--- config.mk ---
export PLATFORM = ihp-sg13g2
export DESIGN_NAME = pll_rst_seq
export DESIGN_NICKNAME = d
export VERILOG_FILES = /design/src/rtl/pll_rst_pkg.sv /design/src/rtl/sync_2ff.sv /design/src/rtl/pll_rst_seq.sv
export SDC_FILE = /design/constraint.sdc
export NUM_CORES = 1
export LEC_CHECK = 0
export BUFFER_PORTS_ARGS = -buffer_cell sg13g2_buf_2
export CAP_MARGIN = 10
export CORE_MARGIN = 20
export CORE_UTILIZATION = 50
export DETAILED_ROUTE_END_ITERATION = 7
export HOLD_SLACK_MARGIN = 0.02
export PLACE_DENSITY = 0.7
export SYNTH_ARGS = -nofsm -noshare
export SYNTH_HDL_FRONTEND = slang
export SYNTH_SLANG_ARGS = --single-unit
--- constraint.sdc ---
create_clock -name sysClk -period 1.7 [get_ports sysClk]
set_input_delay 0.34 -clock sysClk [delete_from_list [all_inputs] [get_ports sysClk]]
set_output_delay 0.34 -clock sysClk [all_outputs]
set_load 0.05 [all_outputs]
--- src/rtl/pll_rst_pkg.sv ---
// Shared types and defaults for the PLL reset sequencer.
package pll_rst_pkg;

    typedef enum logic [2:0] {
        PLL_RST   = 3'd0,
        WAIT_LOCK = 3'd1,
        STABLE    = 3'd2,
        RUN       = 3'd3,
        FAIL      = 3'd4
    } pll_state_t;

    localparam int DEF_RST_CYCLES    = 16;
    localparam int DEF_LOCK_TIMEOUT  = 100000;
    localparam int DEF_STABLE_CYCLES = 1024;
    localparam int DEF_MAX_RETRIES   = 7;
    localparam int DEF_EVT_W         = 8;

    // Width of the shared down-counter so it can hold the largest reload value.
    function automatic int cnt_width(input int rst_cycles, input int lock_timeout,
                                     input int stable_cycles);
        int m;
        m = rst_cycles;
        if (lock_timeout > m) m = lock_timeout;
        if (stable_cycles > m) m = stable_cycles;
        return $clog2(m) + 1;
    endfunction

endpackage

--- src/rtl/sync_2ff.sv ---
// Two-flop synchroniser, asynchronous active-high reset to 0.
module sync_2ff (
    input  logic clk,
    input  logic rst,
    input  logic d,
    output logic q
);

    logic meta;

    // Metastability stage followed by the output stage.
    always_ff @(posedge clk or posedge rst) begin
        if (rst) begin
            meta <= 1'b0;
            q    <= 1'b0;
        end else begin
            meta <= d;
            q    <= meta;
        end
    end

endmodule

--- src/rtl/pll_rst_seq.sv ---
// PLL reset/lock sequencer: pulses the PLL reset, waits for a stable lock,
// then releases the system reset. Lock loss or lock timeout restarts the PLL.
// Optional macro PLL_RETRY_LIMIT_EN adds a retry limit and a terminal FAIL state.
//
// state     | meaning
// ----------+-------------------------------------------------------------
// PLL_RST   | PLL reset held high for RST_CYCLES cycles; lock not sampled
// WAIT_LOCK | PLL reset released, waiting up to LOCK_TIMEOUT cycles for lock
// STABLE    | lock seen, must hold for STABLE_CYCLES cycles before release
// RUN       | system reset released, ready high
// FAIL      | retry limit exhausted; only sysRst leaves (macro builds only)
module pll_rst_seq
    import pll_rst_pkg::*;
#(
    parameter int RST_CYCLES    = DEF_RST_CYCLES,
    parameter int LOCK_TIMEOUT  = DEF_LOCK_TIMEOUT,
    parameter int STABLE_CYCLES = DEF_STABLE_CYCLES,
    parameter int MAX_RETRIES   = DEF_MAX_RETRIES,
    parameter int EVT_W         = DEF_EVT_W
) (
    input  logic             sysClk,
    input  logic             sysRst,
    input  logic             pllLocked,
    output logic             pllRst,
    output logic             rstOut,
    output logic             ready,
    output logic [EVT_W-1:0] lockLossCnt,
    output logic             failed
);

    localparam int CW = cnt_width(RST_CYCLES, LOCK_TIMEOUT, STABLE_CYCLES);
    localparam logic [CW-1:0] RST_LOAD = CW'(RST_CYCLES - 1);
    localparam logic [CW-1:0] TO_LOAD  = CW'(LOCK_TIMEOUT - 1);
    localparam logic [CW-1:0] ST_LOAD  = CW'(STABLE_CYCLES - 1);

    if (RST_CYCLES < 1 || LOCK_TIMEOUT < 1 || STABLE_CYCLES < 1) begin : g_bad_cycles
        $error("cycle parameters must be at least 1");
    end
    if (MAX_RETRIES < 0) begin : g_bad_retries
        $error("MAX_RETRIES must be non-negative");
    end

    pll_state_t    state, state_nxt, loss_dest;
    logic [CW-1:0] cnt, cnt_nxt, cnt_load;
    logic          lock_s;
    logic          loss_evt;
    logic          pll_rst_d, rst_out_d, ready_d;

    sync_2ff u_lock_sync (
        .clk (sysClk),
        .rst (sysRst),
        .d   (pllLocked),
        .q   (lock_s)
    );

    // State and shared down-counter register.
    always_ff @(posedge sysClk or posedge sysRst) begin
        if (sysRst) begin
            state <= PLL_RST;
            cnt   <= RST_LOAD;
        end else begin
            state <= state_nxt;
            cnt   <= cnt_nxt;
        end
    end

    // Next state, loss event and counter reload on every state change.
    always_comb begin
        state_nxt = state;
        loss_evt  = 1'b0;
        case (state)
            PLL_RST: begin
                if (cnt == '0) state_nxt = WAIT_LOCK;
            end
            WAIT_LOCK: begin
                // Lock has priority over a timeout expiring in the same cycle.
                if (lock_s) begin
                    state_nxt = STABLE;
                end else if (cnt == '0) begin
                    loss_evt  = 1'b1;
                    state_nxt = loss_dest;
                end
            end
            STABLE: begin
                if (!lock_s)          state_nxt = WAIT_LOCK;
                else if (cnt == '0)   state_nxt = RUN;
            end
            RUN: begin
                if (!lock_s) begin
                    loss_evt  = 1'b1;
                    state_nxt = loss_dest;
                end
            end
            FAIL:    state_nxt = FAIL;
            default: state_nxt = PLL_RST;
        endcase

        case (state_nxt)
            PLL_RST:   cnt_load = RST_LOAD;
            WAIT_LOCK: cnt_load = TO_LOAD;
            STABLE:    cnt_load = ST_LOAD;
            default:   cnt_load = '0;
        endcase

        if (state_nxt != state)  cnt_nxt = cnt_load;
        else if (cnt == '0)      cnt_nxt = cnt;
        else                     cnt_nxt = cnt - CW'(1);
    end

    // Output decode from the next state so the registered outputs track the state.
    always_comb begin
        pll_rst_d = (state_nxt == PLL_RST) || (state_nxt == FAIL);
        rst_out_d = (state_nxt != RUN);
        ready_d   = (state_nxt == RUN);
    end

    // Registered outputs.
    always_ff @(posedge sysClk or posedge sysRst) begin
        if (sysRst) begin
            pllRst <= 1'b1;
            rstOut <= 1'b1;
            ready  <= 1'b0;
        end else begin
            pllRst <= pll_rst_d;
            rstOut <= rst_out_d;
            ready  <= ready_d;
        end
    end

    // Saturating lock-loss / timeout event counter.
    always_ff @(posedge sysClk or posedge sysRst) begin
        if (sysRst)
            lockLossCnt <= '0;
        else if (loss_evt && (lockLossCnt != '1))
            lockLossCnt <= lockLossCnt + EVT_W'(1);
    end

`ifdef PLL_RETRY_LIMIT_EN
    localparam int RW = $clog2(MAX_RETRIES + 1) + 1;

    logic [RW-1:0] retry;
    logic          retry_ovf;

    assign retry_ovf = (retry >= RW'(MAX_RETRIES));
    assign loss_dest = retry_ovf ? FAIL : PLL_RST;

    // Retry count: bumps on each loss event, cleared by reaching RUN.
    always_ff @(posedge sysClk or posedge sysRst) begin
        if (sysRst)
            retry <= '0;
        else if ((state_nxt == RUN) && (state != RUN))
            retry <= '0;
        else if (loss_evt && !retry_ovf)
            retry <= retry + RW'(1);
    end

    // Registered failure flag.
    always_ff @(posedge sysClk or posedge sysRst) begin
        if (sysRst) failed <= 1'b0;
        else        failed <= (state_nxt == FAIL);
    end
`else
    assign loss_dest = PLL_RST;
    assign failed    = 1'b0;
`endif

endmodule

# Word-level counts from Yosys, hierarchy flattened
# Cells that the tools add are included.
# classes
mux	14
eq_ne	12
n_addsub	2
n_reduce_logical	5
# op_table
op	count
17-bit case mux with 3 select lines	1
18-bit two-way mux	2
18-bit zero test	1
3-bit two-way mux	6
18-bit by 1-bit subtractor with 18-bit output, second input constant	1
3-bit case mux with 5 select lines	1
3-bit by 2-bit equality test with 1-bit output, second input constant	4
8-bit by 1-bit adder with 8-bit output, second input constant	1
8-bit inequality test, second input constant	1
3-bit by 1-bit equality test with 1-bit output, second input constant	2
3-bit equality test, second input constant	2
3-bit zero test	2
1-bit two-way mux	3
3-bit by 2-bit inequality test with 1-bit output, second input constant	1
3-bit inequality test	1
2-bit by 1-bit inequality test with 1-bit output, second input constant	1
1-bit case mux with 2 select lines	1
1-bit logical AND	1
1-bit logical OR	1
# totals
register_bits	34
out_inout_bits	12

# Longest topological paths before layout
# logic_depth
depth_word	7
mapped_depth	6
ltp_nobuf	5

# Modules after synthesis
# A second synthesis with hierarchy kept.
# unflattened
cells_unflattened	240
hier_area_um2	3793.6
# by_module_without_submodules
module	seq_area_each_um2	area_each_um2	cells_per_inst	instances
pll_rst_seq	1567.6	3688.4	237	1
sync_2ff	98.0	105.2	3	1

# Worst setup path after synthesis
# Ideal clock, no wire load.
# synth_path
path_kind	register -> register
startpoint	register cnt[1]
endpoint	register cnt[17]
required_time_ns	1.569
arrival_ns	1.197
period_less_slack_ns	1.328
slack_ns	0.372
path_stages_with_launch	6
setup_time_ns	0.131
n_path_buf	0
cell_sequence	dfrbpq_1 nand4_1 nor4_2 a21oi_2 a221oi_1 nor3_1
# synth_via
elab_chain_cells	6
# synth_rtl
item	line	text
start: declaration	pll_rst_seq.sv:44	logic [CW-1:0] cnt, cnt_nxt, cnt_load;
start signal: assignment	pll_rst_seq.sv:63	cnt <= cnt_nxt;
18-bit zero test	--	
3-bit two-way mux (on tied branches)	pll_rst_seq.sv:86, pll_rst_seq.sv:79	
3-bit two-way mux (on tied branches)	pll_rst_seq.sv:85, pll_rst_seq.sv:77	
3-bit case mux with 5 select lines	pll_rst_seq.sv:71	case (state)
3-bit inequality test	pll_rst_seq.sv:105	if (state_nxt != state) cnt_nxt = cnt_load;
2-bit by 1-bit inequality test with 1-bit output (no line) or 18-bit two-way mux (tied branches)	--	
# Several ways; a longest one is shown, not always the timed one. The select of a mux whose other input is x is not followed.
# A chain may end at the register's enable or synchronous reset.

# Worst setup path in the final report
# layout_path
startpoint	register cnt[9]
endpoint	register cnt[17]
# The elaborated chain is that of the path after synthesis.

==> impl_metrics.toml <==
[outcome]
outcome = "finished, final reports clean"

[timing]
grt_setup_unrepaired = "no"
period_needed_ns = 1.45
slew-limit-headroom_pct = 84.3
hold_violations = 0
slew_violations = 0
fanout_violations = 0
setup_viol = 0
fin_worst_skew_ns = 0.00394
worstMarginPinSlew_ns = 0.393
fmax_mhz = 689
finalSetupTns_ns = 0
finalCritPeriodShare_pct = 85.3

[logic_synthesis]
synth.top_cell.area_share_pct = 48.8
yosysWarnings = 1
ys_seq_elements = 34
syn-cell-area_um2 = 3410
synth_fp_nets = 216
yosysTopAreaCell = "dfrbpq_1"
yosys-top-cells-area = "dfrbpq_1 (49%), o21ai_1 (5.6%), nand2_1 (4.7%)"
synth_flop_cell = "dfrbpq_1"
avgSynthCellArea_um2 = 16.0
syn_inst = 213
synth_seq_area_share_pct = 48.8
synth.distinct_cells = 32

[critical_path]
cp.required_ns = 1.79
cp.arrival_ns = 1.54
critPathMaxStageDelay_ns = 0.38
path_max_fanout = 6
end_kind = "flip-flop"
cp_cell_sequence = "or4_1 -> nor3_2 -> a21oi_2 -> a221oi_1 -> nor3_1"
slowest_stage = "a221oi_1"
crit_type = "reg2reg"
cp-start-kind = "flip-flop"
cp_num_buf_inv = 0
critPathTopFamily = "simple AND/OR/NAND/NOR gates"

[floorplanning]
rows = 21
die_y_um = 123
io_pins = 15
dieArea_um2 = 15000
coreArea_um2 = 6520
initial_utilization_pct = 52.4
die_width_um = 123
taps = 0

[clock_network]
cts_tree = "done"
cts_root_buffer = "buf_4"
path_clk_slew_ns = 0.04
ctsResizeCount = 0
cts_setup_buffers = 0
clkSinkCount = 34
insertion_delay_ns = 0.22
clockBufferDepth = 2
cts_max_level = 3
cts_hold_buf = 0
numCtsBuffers = 9

[final_layout]
areaGrowthSynthToFinish_pct = 10.6
fillCellCount = 369
nets = 252
num_antenna_cells = 0
drive_above_1_share_pct = 12.6
final_util_pct = 57.9

[routing]
ant_nets = 0
dr_wl_metal4_um = 147
wl_per_cell_um = 23.2
dr.first_iter.drc_count = 95
top_layer = "Metal5"
drt-total-wl_um = 5860
wl_metal3_um = 2510
vias = 1612
drt-vias-per-instance = 6.37
firstDrtPassIters = 4
drc_errors = 0
drt-metal2-wl_um = 3180

[placement]
globalplace.congestion = 0.491
io_buffers = 13
place_hpwl_um = 4380

[grt]
grt_util_all_layers_pct = 5.67
antenna_found_initial = 0
grt_pass1_vias = 1646
grt_pass1_wl_um = 9710
grt_overflow = 0
grt_max_degree = 9

[power]
totalPowerFinal_uw = 2670
powerDensity_nw_per_um2 = 707
ir_worst_vdd_v = 0.00363
p_leak_uw = 0.185

[hold_path]
holdCritPathClass = "reg2reg"

[flow_run]
drv_cap = 0
worst reg2reg max path: stages (launching register included):
cell	delay, ns
dfrbpq_1	0.23
or4_1	0.27
nor3_2	0.18
a21oi_2	0.15
a221oi_1	0.38
nor3_1	0.11
cells in the final DEF, fill, tap and decap left out, drive strengths merged:
cell type	instances
a21o	1
a21oi	12
a221oi	4
a22oi	9
and2	2
and4	2
buf	40
dfrbpq	34
inv	21
mux2	1
nand2	23
nand2b	1
nand3	8
nand3b	1
nand4	3
nor2	19
nor2b	3
nor3	13
nor4	9
o21ai	21
or2	5
or3	2
or4	2
tielo	1
xnor2	9
xor2	7
cell families after synthesis:
family	after synthesis	synth area share (%)
simple gates	93	25.9
compound gates	47	13.9
flops	34	48.8
buf+inv	21	3.88
xor+xnor	16	6.81
mux	1	0.532
other cells	1	0.213
flip-flops by register name, indices dropped and copies added (netlist names):
register,flops
state,3
u_lock_sync.meta,1
ready,1
cnt,18
rstOut,1
lockLossCnt,8
u_lock_sync.q,1
pllRst,1
where the power goes:
group	switching (µW)	total (µW)	internal [µW]
Sequential	139	1500	1360
Combinational	485	777	291
Clock	190	394	204
stage by stage:
step           std cells  instance area (µm²)  hold slack (ns)  setup WS (ns)
3_3_place_gp         238                 3610            0.186          0.296
6_report             253                 3770            0.197          0.250
3_5_place_dp         238                 3610            0.186          0.287
2_1_floorplan        213                 3410            0.184          0.372
4_1_cts              253                 3770            0.196          0.267
5_1_grt              253                 3770            0.187          0.107
path summary, 6_finish.rpt:
check,slack [ns],from,to,cells past startpoint
max,0.25,cnt[9],cnt[17],5
min,0.20,u_lock_sync.meta,u_lock_sync.q,0
max in group asynchronous,0.90,sysRst,u_lock_sync.q,3
max reg2reg,0.25,cnt[9],cnt[17],5
min in group asynchronous,0.49,sysRst,cnt[17],2
min reg2reg,0.20,u_lock_sync.meta,u_lock_sync.q,0
synthesized netlist by cell type, types with 2 or more instances:
library cell	count
a21oi_1	11
a221oi_1	4
a22oi_1	9
and2_1	2
and4_1	2
buf_1	5
dfrbpq_1	34
inv_1	15
nand2_1	22
nand3_1	8
nand4_1	3
nor2_1	19
nor2b_1	3
nor3_1	7
nor3_2	6
nor4_1	8
o21ai_1	21
or2_1	4
or3_1	2
or4_1	2
xnor2_1	9
xor2_1	7
per-layer routing:
layer / track usage [%] / up-vias
Metal4: 0 / 2
Metal2: 14.3 / 718
Metal1: - / 857
Metal5: 0 / -
Metal3: 9.01 / 35
layout make-up:
type | count | area [µm²] | area share, %
clock buffer | 9 | 131 | 3.46
clock inverter | 6 | 32.7 | 0.866
inverter | 15 | 81.6 | 2.16
multi-input combinational | 157 | 1610 | 42.6
sequential | 34 | 1670 | 44.2
tie | 1 | 7.26 | 0.192
timing repair buffer | 31 | 249 | 6.59
Power figures use the tool's default switching activity.
